--- config.mk ---
export PLATFORM = ihp-sg13g2
export DESIGN_NAME = vend_ctrl_param
export DESIGN_NICKNAME = d
export VERILOG_FILES = /design/src/rtl/vend_ctrl_param.sv
export SDC_FILE = /design/constraint.sdc
export NUM_CORES = 1
export LEC_CHECK = 0
export BUFFER_PORTS_ARGS = -buffer_cell sg13g2_buf_2
export CORE_ASPECT_RATIO = 0.7
export CORE_UTILIZATION = 50
export CTS_CLUSTER_DIAMETER = 60
export DETAILED_ROUTE_END_ITERATION = 8
export PLACE_DENSITY = 0.72
export SLEW_MARGIN = 20
export SYNTH_ARGS = -nofsm -noshare
export SYNTH_HDL_FRONTEND = slang
export SYNTH_SLANG_ARGS = --single-unit
export TNS_END_PERCENT = 1
--- constraint.sdc ---
create_clock -name clk -period 1.8 [get_ports clk]
set_clock_uncertainty 0.2 [all_clocks]
set_input_delay 0.36 -clock clk [delete_from_list [all_inputs] [get_ports clk]]
set_output_delay 0.36 -clock clk [all_outputs]
set_load 0.05 [all_outputs]
--- src/rtl/vend_ctrl_param.sv ---
// vend_ctrl_param: multi-product vending controller.
// Coins add credit up to a ceiling. A product select either starts a dispense
// or pulses deny. Cancel or an inactivity timeout refunds the credit through
// the change handshake.
//
// Handshake rule for both channels (disp_*, change_*): the controller raises
// valid with the payload already stable and holds both until the edge that
// samples ack=1, so a transfer completes on that edge. An ack seen while
// valid is low is ignored. valid is high for at least one cycle, even when ack
// is already high as the controller enters VEND or CHANGE.
module vend_ctrl_param #(
   parameter int NUM_PROD   = 4,
   parameter int CREDIT_W   = 4,
   parameter int COIN_VAL   = 1,
   parameter int MAX_CREDIT = 10,
   parameter logic [NUM_PROD*CREDIT_W-1:0] PRICES = {4'd5, 4'd4, 4'd3, 4'd2},
   parameter int TIMEOUT    = 1024,
   localparam int ID_W      = (NUM_PROD > 1) ? $clog2(NUM_PROD) : 1,
   localparam int TMR_W     = $clog2(TIMEOUT)
) (
   input  logic                clk,
   input  logic                reset,
   input  logic                coin,
   input  logic [NUM_PROD-1:0] sel,
   input  logic                cancel,
   output logic [CREDIT_W-1:0] credit,
   output logic                disp_valid,
   output logic [ID_W-1:0]     disp_id,
   input  logic                disp_ack,
   output logic                change_valid,
   output logic [CREDIT_W-1:0] change_amt,
   input  logic                change_ack,
   output logic                coin_reject,
   output logic                deny,
   output logic [1:0]          dbg_state_o
);

   typedef enum logic [1:0] {
      S_IDLE   = 2'd0,
      S_VEND   = 2'd1,
      S_CHANGE = 2'd2
   } state_t;

   state_t              state_q, state_d;
   logic [CREDIT_W-1:0] credit_q, credit_d;
   logic                disp_valid_q, disp_valid_d;
   logic [ID_W-1:0]     disp_id_q, disp_id_d;
   logic                change_valid_q, change_valid_d;
   logic [CREDIT_W-1:0] change_amt_q, change_amt_d;
   logic                coin_reject_q, coin_reject_d;
   logic                deny_q, deny_d;
   logic [TMR_W-1:0]    tmr_q, tmr_d;

   // Previous samples reset high: an input held high through reset is not an event.
   logic                coin_prev_q;
   logic [NUM_PROD-1:0] sel_prev_q;
   logic                cancel_prev_q;

   logic                coin_edge;
   logic [NUM_PROD-1:0] sel_edge;
   logic                cancel_edge;
   logic                sel_hit;
   logic [ID_W-1:0]     sel_idx;
   logic [CREDIT_W-1:0] sel_price;
   logic [CREDIT_W:0]   coin_sum;
   logic                serviced;

   assign coin_edge   = coin & ~coin_prev_q;
   assign sel_edge    = sel & ~sel_prev_q;
   assign cancel_edge = cancel & ~cancel_prev_q;

   // One bit wider than credit so the ceiling check cannot wrap.
   assign coin_sum = {1'b0, credit_q} + (CREDIT_W+1)'(COIN_VAL);

   // Samples the inputs once per cycle for rising-edge detection.
   always_ff @(posedge clk) begin
      if (!reset) begin
         coin_prev_q   <= 1'b1;
         sel_prev_q    <= '1;
         cancel_prev_q <= 1'b1;
      end else begin
         coin_prev_q   <= coin;
         sel_prev_q    <= sel;
         cancel_prev_q <= cancel;
      end
   end

   // Picks the lowest-index rising select and looks up its price.
   always_comb begin
      sel_hit   = 1'b0;
      sel_idx   = '0;
      sel_price = '0;
      for (int i = NUM_PROD - 1; i >= 0; i--) begin
         if (sel_edge[i]) begin
            sel_hit   = 1'b1;
            sel_idx   = ID_W'(i);
            sel_price = PRICES[i*CREDIT_W +: CREDIT_W];
         end
      end
   end

   // State, credit, timer and all registered outputs.
   always_ff @(posedge clk) begin
      if (!reset) begin
         state_q        <= S_IDLE;
         credit_q       <= '0;
         disp_valid_q   <= 1'b0;
         disp_id_q      <= '0;
         change_valid_q <= 1'b0;
         change_amt_q   <= '0;
         coin_reject_q  <= 1'b0;
         deny_q         <= 1'b0;
         tmr_q          <= '0;
      end else begin
         state_q        <= state_d;
         credit_q       <= credit_d;
         disp_valid_q   <= disp_valid_d;
         disp_id_q      <= disp_id_d;
         change_valid_q <= change_valid_d;
         change_amt_q   <= change_amt_d;
         coin_reject_q  <= coin_reject_d;
         deny_q         <= deny_d;
         tmr_q          <= tmr_d;
      end
   end

   // Next state and outputs. In IDLE the priority is cancel, then select, then coin.
   always_comb begin
      state_d        = state_q;
      credit_d       = credit_q;
      disp_valid_d   = disp_valid_q;
      disp_id_d      = disp_id_q;
      change_valid_d = change_valid_q;
      change_amt_d   = change_amt_q;
      coin_reject_d  = 1'b0;
      deny_d         = 1'b0;
      tmr_d          = '0;
      serviced       = 1'b0;

      case (state_q)
         S_IDLE: begin
            if (cancel_edge && (credit_q != '0)) begin
               state_d        = S_CHANGE;
               change_valid_d = 1'b1;
               change_amt_d   = credit_q;
               serviced       = 1'b1;
            end else if (sel_hit) begin
               if (credit_q >= sel_price) begin
                  state_d      = S_VEND;
                  disp_valid_d = 1'b1;
                  disp_id_d    = sel_idx;
                  credit_d     = credit_q - sel_price;
                  serviced     = 1'b1;
               end else begin
                  deny_d = 1'b1;
               end
            end

            // A coin that arrives with a serviced cancel or select is refused.
            if (coin_edge) begin
               if (serviced) begin
                  coin_reject_d = 1'b1;
               end else if (coin_sum <= (CREDIT_W+1)'(MAX_CREDIT)) begin
                  credit_d = coin_sum[CREDIT_W-1:0];
               end else begin
                  coin_reject_d = 1'b1;
               end
            end

            // Inactivity timer: any event or zero credit restarts it.
            if (coin_edge || sel_hit || cancel_edge || (credit_q == '0)) begin
               tmr_d = '0;
            end else if (tmr_q == TMR_W'(TIMEOUT - 1)) begin
               state_d        = S_CHANGE;
               change_valid_d = 1'b1;
               change_amt_d   = credit_q;
               tmr_d          = '0;
            end else begin
               tmr_d = tmr_q + TMR_W'(1);
            end
         end

         S_VEND: begin
            coin_reject_d = coin_edge;
            if (disp_ack) begin
               disp_valid_d = 1'b0;
               if (credit_q != '0) begin
                  state_d        = S_CHANGE;
                  change_valid_d = 1'b1;
                  change_amt_d   = credit_q;
               end else begin
                  state_d = S_IDLE;
               end
            end
         end

         S_CHANGE: begin
            coin_reject_d = coin_edge;
            if (change_ack) begin
               change_valid_d = 1'b0;
               credit_d       = '0;
               state_d        = S_IDLE;
            end
         end

         default: begin
            state_d = S_IDLE;
         end
      endcase
   end

   assign credit       = credit_q;
   assign disp_valid   = disp_valid_q;
   assign disp_id      = disp_id_q;
   assign change_valid = change_valid_q;
   assign change_amt   = change_amt_q;
   assign coin_reject  = coin_reject_q;
   assign deny         = deny_q;
   assign dbg_state_o  = state_q;

endmodule

======== After elaboration in Yosys (flattened, before gate mapping) ========
Cells that the tools add are included.
cells by class
  add/sub/neg operators ................... 3
  $mul .................................... 0
  div/mod/pow operators ................... 0
  $lt $le $gt $ge ......................... 2
  equal/unequal tests ..................... 9
  shift-type cells ........................ 0
  mux-type cells .......................... 56
  bitwise gates (word level) .............. 10
  reduce and logical (&&, ||, !) cells .... 19
operators with widths
  kind                                                                    count
  4-bit two-way mux                                                       15
  2-bit two-way mux                                                       12
  1-bit two-way mux                                                       22
  4-bit one-hot mux with 2 select lines                                   2
  2-bit != test (second input constant)                                   6
  10-bit by 1-bit adder with 10-bit output (second input constant)        1
  10-bit equality test (second input constant)                            1
  4-bit AND reduction                                                     2
  4-bit OR reduction                                                      2
  1-bit NOT                                                               6
  2-bit one-hot mux with 3 select lines                                   1
  4-bit by 1-bit adder with 5-bit output (second input constant)          1
  5-bit by 4-bit <= comparator with 1-bit output (second input constant)  1
  5-bit AND reduction                                                     1
  4-bit AND                                                               1
  4-bit >= comparator                                                     1
  4-bit zero test                                                         1
  4-bit NOT                                                               1
  1-bit one-hot mux with 2 select lines                                   2
  2-bit AND reduction                                                     2
  2-bit nonzero test                                                      2
  4-bit nonzero test                                                      1
  4-bit subtractor                                                        1
  1-bit logical OR                                                        3
  10 further kinds                                                        11
word-level totals
  flip-flop bits (word level) ............. 32
  bits in latches ......................... 0
  memory bits (writable) .................. 0
  bits in read-only memories .............. 0
  input bits .............................. 10
  output and inout port bits .............. 16
  logic and storage cells ................. 111
  memories kept ........................... 0

======== Depth between registers and ports, before layout ========
Gate-level depths: netlist of the first run.
  depth after elaboration ................. 14
  gate-level depth with buffers ........... 8
  gate-level depth less buffers ........... 6

======== Worst setup path after synthesis of the first run ========
No wires, ideal clock.
  kind .................................... input to register
  start point ............................. input sel[0]
  end point ............................... register credit_q[2], in the netlist credit[2]
  arrival time ............................ 1.302 ns
  data required time ...................... 1.476 ns
  path slack .............................. 0.174 ns
  stages .................................. 6
  buffers on the path ..................... 0
  path through ............................ nor2b_2 > a22oi_1 > a221oi_1 > or3_2 > nor4_2 > or4_1
on the way
  word-level cells in the longest chain between the ends .. 10
RTL lines
  item                                                     line      RTL
  from (decl)                                              24        input logic [NUM_PROD-1:0] sel,
  4-bit AND *                                              69        assign sel_edge = sel & ~sel_prev_q;
  4-bit two-way mux                                        94        if (sel_edge[i]) begin
  4-bit subtractor or 4-bit >= comparator (tied branches)  152, 148
  4-bit two-way mux or 1-bit two-way mux (tied branches)   148       if (credit_q >= sel_price) begin
  4-bit two-way mux or 1-bit two-way mux (tied branches)   147       end else if (sel_hit) begin
  4-bit two-way mux or 1-bit two-way mux (tied branches)   142       if (cancel_edge && (credit_q != '0)) begin
  4-bit two-way mux or 1-bit two-way mux (tied branches)   163, 140
  4-bit two-way mux                                        161       if (serviced) begin
  4-bit two-way mux *                                      160       if (coin_edge) begin
  4-bit one-hot mux with 2 select lines *                  140       case (state_q)
  to (signal assigned)                                     116       credit_q <= credit_d;
  to (decl)                                                45        logic [CREDIT_W-1:0] credit_q, credit_d;
Every way passes the cells marked *; elsewhere a longest branch is shown, timed or not. The select of a mux whose other input is x is not followed.
A chain may end at the register's enable or synchronous reset.

======== Worst setup path after layout of the first run ========
  start point ............................. register credit_q[1], in the netlist credit[1]
  end point ............................... register credit_q[2], in the netlist credit[2]
on the way
  word-level cells in the longest chain between the ends .. 8
RTL lines
  item                                                                            line
  branches (longest 6 deep; another with 4-bit by 1-bit adder with 5-bit output)  n/a
  4-bit two-way mux *                                                             160
  4-bit one-hot mux with 2 select lines *                                         140
Mark *: on every way between the ends. The select of a mux whose other input is x is not followed.

==> results of run 1 <==
[state kept, by name (all words and copies together), names as in the netlist]
name,cells
credit,4
change_valid,1
disp_id,2
sel_prev_q,4
coin_reject,1
dbg_state_o,2
deny,1
coin_prev_q,1
tmr_q,10
change_amt,4
disp_valid,1
cancel_prev_q,1
[layout by cell type (no fill, tap or decap), types with 4 or more instances in the layout]
master    count
a21oi_1      13
nand3_1       9
nand2b_1     13
o21ai_1       8
dfrbpq_1     32
nor3_1        4
nor4_1        4
and2_1        6
a22oi_1       4
nand2_1      18
nor2b_1       4
nand4_1       5
xor2_1        6
buf_1        15
tiehi        32
nor2_1       21
and4_1        4
buf_2        27
buf_4         9
inv_1        10
[per-layer routing]
metal / up-vias / global-route usage (%) / share of wire, %
Metal3: 29 / 11.43 / 49
Metal4: 2 / 0.2073 / 3.5
Metal2: 636 / 13.72 / 48
Metal1: 823 / - / -
Metal5: - / 0 / 0.18
[area by class of cell]
class                   instances  area, µm²  area share [%]
inverters                      10      54.43           1.429
multi-input cells             145       1446           37.97
repair buffers                 43      377.4           9.909
flip-flops and latches         32       1568           41.16
tie cells                      32      232.2           6.098
clock buffers                   9      130.6           3.430
[logic make-up after synthesis]
kind of cell           count (synthesis)  share of synthesized area (%)
AO/OA/AOI/OAI                         30                          9.699
XOR/XNOR                               9                          4.184
buffers and inverters                 15                          3.254
flip-flops                            32                          50.21
multiplexers                           1                         0.5811
other                                  1                         0.2324
AND/OR/NAND/NOR                      105                          31.84
[timing repair]
action | 4_1_cts | 5_1_grt
setup buffers | 0 | 1
setup endpoints to repair | 0 | 2
hold buffers | 0 | 0
[through the flow]
step / std cells / util, %
2_1_floorplan: 224 / -
3_3_place_gp: 261 / 60.68
3_5_place_dp: 261 / 60.68
4_1_cts: 270 / 62.85
5_1_grt: 271 / 63.00
6_report: 271 / 63.00
[power breakdown]
part	internal (mW)	switching [mW]
sequential	1.02	0.0340
combinational	0.134	0.230
clock	0.182	0.156
[worst min-delay path by stage]
stage / depth (start not counted) / slack, ns / start / end
after floorplan: 1 / 0.08 / tmr_q[0] / tmr_q[0]
after global placement: 2 / 0.1 / change_amt[2] / change_amt[2]
after detailed placement: 2 / 0.1 / disp_id[1] / disp_id[1]
after CTS: 2 / 0.09 / coin / coin_prev_q
after global routing: 2 / 0.08 / coin / coin_prev_q
final: 2 / 0.10 / coin / coin_prev_q
==> impl_metrics.yaml, run 1 <==
min_path:
  hold_class: "input port to flip-flop"
timing:
  setup_viol_count_final: 0
  drv_fanout: 0
  rsz0062_at_grt: "no"
  slew_viol_final: 0
  tns_ns: 0
  layout_min_cycle_time_ns: 1.638
  hold_violations: 0
  max_freq_ghz: 0.6104
  timing.final.crit_share_pct: 91.01
  setup_ws_ns: 0.1618
  holdWs_ns: 0.1003
  relSlewSlack_pct: 89.17
  worstMarginPinSlew_ns: 0.2715
die:
  rows: 17
  die_area_mm2: 0.01309
  start_util_pct: 51.65
  core_area_mm2: 0.006046
  die_w_um: 129.5
  chipHeight_um: 101.1
  tap_cells: 0
  pin_count: 26
grt:
  grt-ovfl-total: 0
  antenna_found_initial: 0
  grt_pass1_vias: 1543
  grt_max_degree: 9
  track_usage_pct: 6.296
  grt_pass1_wl_um: 8978
run_status:
  status: "finished clean"
critical_path:
  cp_cell_sequence: "buf_1 > and2_1 > a22oi_1 > a221oi_1 > buf_2 > or3_2 > nor4_1 > or4_1"
  critPathMaxStageDelay_ns: 0.24
  crit_start: "credit[1]"
  critPathArrivalTime_ns: 1.55
  crit_family: "simple AND/OR/NAND/NOR gates"
  endpoint: "credit[2]"
  end_kind: "flip-flop"
  startpoint_type: "flip-flop"
  cp_num_cells: 8
  crit_path_max_fanout: 7
  rr_worst_depth: 8
  reg2reg_to: "credit[2]"
  critPathKind: "flip-flop to flip-flop"
  slowest_stage: "dfrbpq_1"
  crit_required_ns: 1.71
  reg2reg_slack_ns: 0.16
  cp_num_buf_inv: 2
  regToRegStartpoint: "credit[1]"
route:
  routedWlPerCell_um: 20.26
  wl_metal2_um: 2622
  viasPerCell: 5.498
  ant_nets: 0
  drt_wl_total_um: 5490
  dr_wl_metal3_um: 2667
  firstDrtPassIters: 4
  drt_iter0_markers: 96
  vias: 1490
  wl_metal4_um: 190
  drc: 0
synthesis:
  netlist_area_mm2: 0.003123
  synth_seq_area_share_pct: 50.21
  synthTopCellsByArea: "dfrbpq_1 50%, nor2_1 4.9%, nand2_1 4.2%, a21oi_1 3.8%, nand2b_1 3.8%"
  synth_common_cells: "32 x dfrbpq_1, 21 x nor2_1, 18 x nand2_1"
  synth_area_leader_cell: "dfrbpq_1"
  yosysWarnings: 1
  synth_cell_types: 33
  netlist_instances: 193
  yosys_register_bits: 32
  synth_most_common_cell: "dfrbpq_1"
  syn_area_per_cell_um2: 16.18
  synth_top_area_share_pct: 50.21
  ys.flop_type: "dfrbpq_1"
clocking:
  ctsResizeCount: 0
  cts.path.max_buffers: 2
  cts_sinks: 32
  clk_latency_ns: 0.22
  cts_buffers: 9
  cts-htree-levels: 3
  root_buffer: "buf_4"
  cts_tree: "done"
  clk_pin_slew_ns: 0.04
placed_design:
  port_buffers: 25
  dp_hpwl_um: 4240
  pre_cts_ws_ns: 0.04159
  finalWeightedCongestion: 0.4677
  placed_area_mm2: 0.003669
final_layout:
  drive_above_1_share_pct: 15.87
  nets: 283
  antenna_cells: 0
  design_area_mm2: 0.003808
  nFillCells: 333
  area_growth_pct: 21.96
power_and_ir_drop:
  power.density_mw_per_mm2: 462.1
  leakage_nw: 154.0
  peakVddDrop_mv: 5.238
  power_mw: 1.760
job:
  maxCapViolCount: 0
(Power assumes the default switching activity.)
==> inputs of run 2 (changes only) <==
SETUP_SLACK_MARGIN = 0.5   (was unset)
==> run 2 against run 1 <==
Compared with the run above: utilization grew 6.2 points; via count grew 12%; first-iteration DRC count grew 77%; highest routed layer unchanged; cell count grew 15%.
==> impl_metrics.yaml, run 2 (synthesis results as in run 1) <==
final_layout:
  nFillCells: 297
  multiInputGateArea_mm2: 0.001508
  largest_register_ffs: 10
  regArea_mm2: 0.001588
  regMostFlops: "tmr_q"
  layout_common_cells: "51 x buf_1, 33 x buf_2, 32 x tiehi"
  nets: 317
  drive_above_1_share_pct: 21.79
  area_growth_pct: 33.93
  final_common_cell: "buf_1"
  antenna_cells: 0
  layout.cells.non_filler: 312
route:
  wl_metal4_um: 282
  viasPerCell: 5.327
  drt_iter0_markers: 170
  routed.top_layer: "Metal5"
  routedWlPerCell_um: 20.05
  drc: 0
  vias: 1662
  firstDrtPassIters: 4
  dr_wl_metal3_um: 2721
  drt_wl_total_um: 6257
  wl_metal2_um: 3240
  ant_nets: 0
timing:
  rsz0062_at_grt: "yes"
  worstMarginPinSlew_ns: 0.2351
  tns_ns: 0
  setup_viol_count_final: 0
  hold_violations: 0
  drv_fanout: 0
  relSlewSlack_pct: 90.63
  timing.final.crit_share_pct: 84.74
  layout_min_cycle_time_ns: 1.525
  max_freq_ghz: 0.6556
  slew_viol_final: 0
die:
  start_util_pct: 51.65
  core_area_mm2: 0.006046
  die_w_um: 129.5
  pin_count: 26
  chipHeight_um: 101.1
  rows: 17
  tap_cells: 0
  die_area_mm2: 0.01309
critical_path:
  crit_required_ns: 1.69
  startpoint_type: "flip-flop"
  crit_path_max_fanout: 8
  critPathArrivalTime_ns: 1.42
  end_kind: "flip-flop"
  critPathKind: "flip-flop to flip-flop"
clocking:
  clk_latency_ns: 0.22
  root_buffer: "buf_4"
  cts.path.max_buffers: 2
  cts_buffers: 9
  cts_sinks: 32
  cts-htree-levels: 3
  clk_pin_slew_ns: 0.04
  cts_tree: "done"
grt:
  antenna_found_initial: 0
  grt_pass1_vias: 1632
  grt_max_degree: 9
  grt_pass1_wl_um: 9828
  grt-ovfl-total: 0
  track_usage_pct: 6.870
power_and_ir_drop:
  power.density_mw_per_mm2: 451.3
  leakage_nw: 137.5
  peakVddDrop_mv: 6.610
placed_design:
  port_buffers: 25
  dp_hpwl_um: 4275
  finalWeightedCongestion: 0.4733
  dp_cells: 258
job:
  maxCapViolCount: 0
min_path:
  hold_class: "flip-flop to flip-flop"
run_status:
  status: "finished clean"
[run 2: critical path, cell delays in order (launching register included)]
cell	delay, ns
dfrbpq_2	0.22
or4_1	0.26
and2_1	0.15
nor2_1	0.10
a221oi_1	0.13
buf_2	0.14
nand2b_1	0.10
a21oi_1	0.09
[run 2: per-layer routing]
metal   global-route usage, %  vias up
Metal5                      0        -
Metal4                 0.2419        4
Metal3                  11.34       53
Metal2                  16.34      707
Metal1                      -      898
[run 2: worst paths after layout]
| check | from | to | slack (ns) | cells after the start |
|---|---|---|---|---|
| hold / removal | tmr_q[0] | tmr_q[0] | 0.08 | 1 |
| setup / recovery | credit[3] | change_amt[0] | 0.27 | 7 |
| setup reg to reg | credit[3] | change_amt[0] | 0.27 | 7 |
| hold reg to reg | tmr_q[0] | tmr_q[0] | 0.08 | 1 |
[run 2: through the flow]
step                setup slack, ns  hold WS, ns  cell area, µm²  total power, mW  util (%)
floorplan                    0.2116      0.07934            3360            1.307         -
finish                       0.2748      0.08140            4182            1.887     69.18
CTS                          0.3541      0.08779            4115            1.871     68.07
global route                 0.2196      0.07966            4182            1.973     69.18
global placement            0.05988      0.09399            3642            1.416     60.23
detailed placement          0.01071      0.08969            3642            1.418     60.23
[run 2: where the power goes]
| group | switching (mW) | internal, mW |
|---|---|---|
| registers | 0.0256 | 1.03 |
| logic | 0.273 | 0.166 |
| clock network | 0.170 | 0.226 |
[run 2: final cells by class]
class | instances | share of cell area [%]
sequential | 32 | 37.96
multi-input combinational | 145 | 36.05
timing repair buffer | 77 | 14.79
tie | 32 | 5.553
clock buffer | 16 | 4.338
inverter | 10 | 1.302
[run 2: repair_timing]
| action | CTS | global route |
|---|---|---|
| setup endpoints to repair | 22 | 29 |
| pin swaps | 15 | 4 |
| resized for setup | 18 | 4 |
| setup buffers | 31 | 7 |
| hold buffers | 0 | 0 |
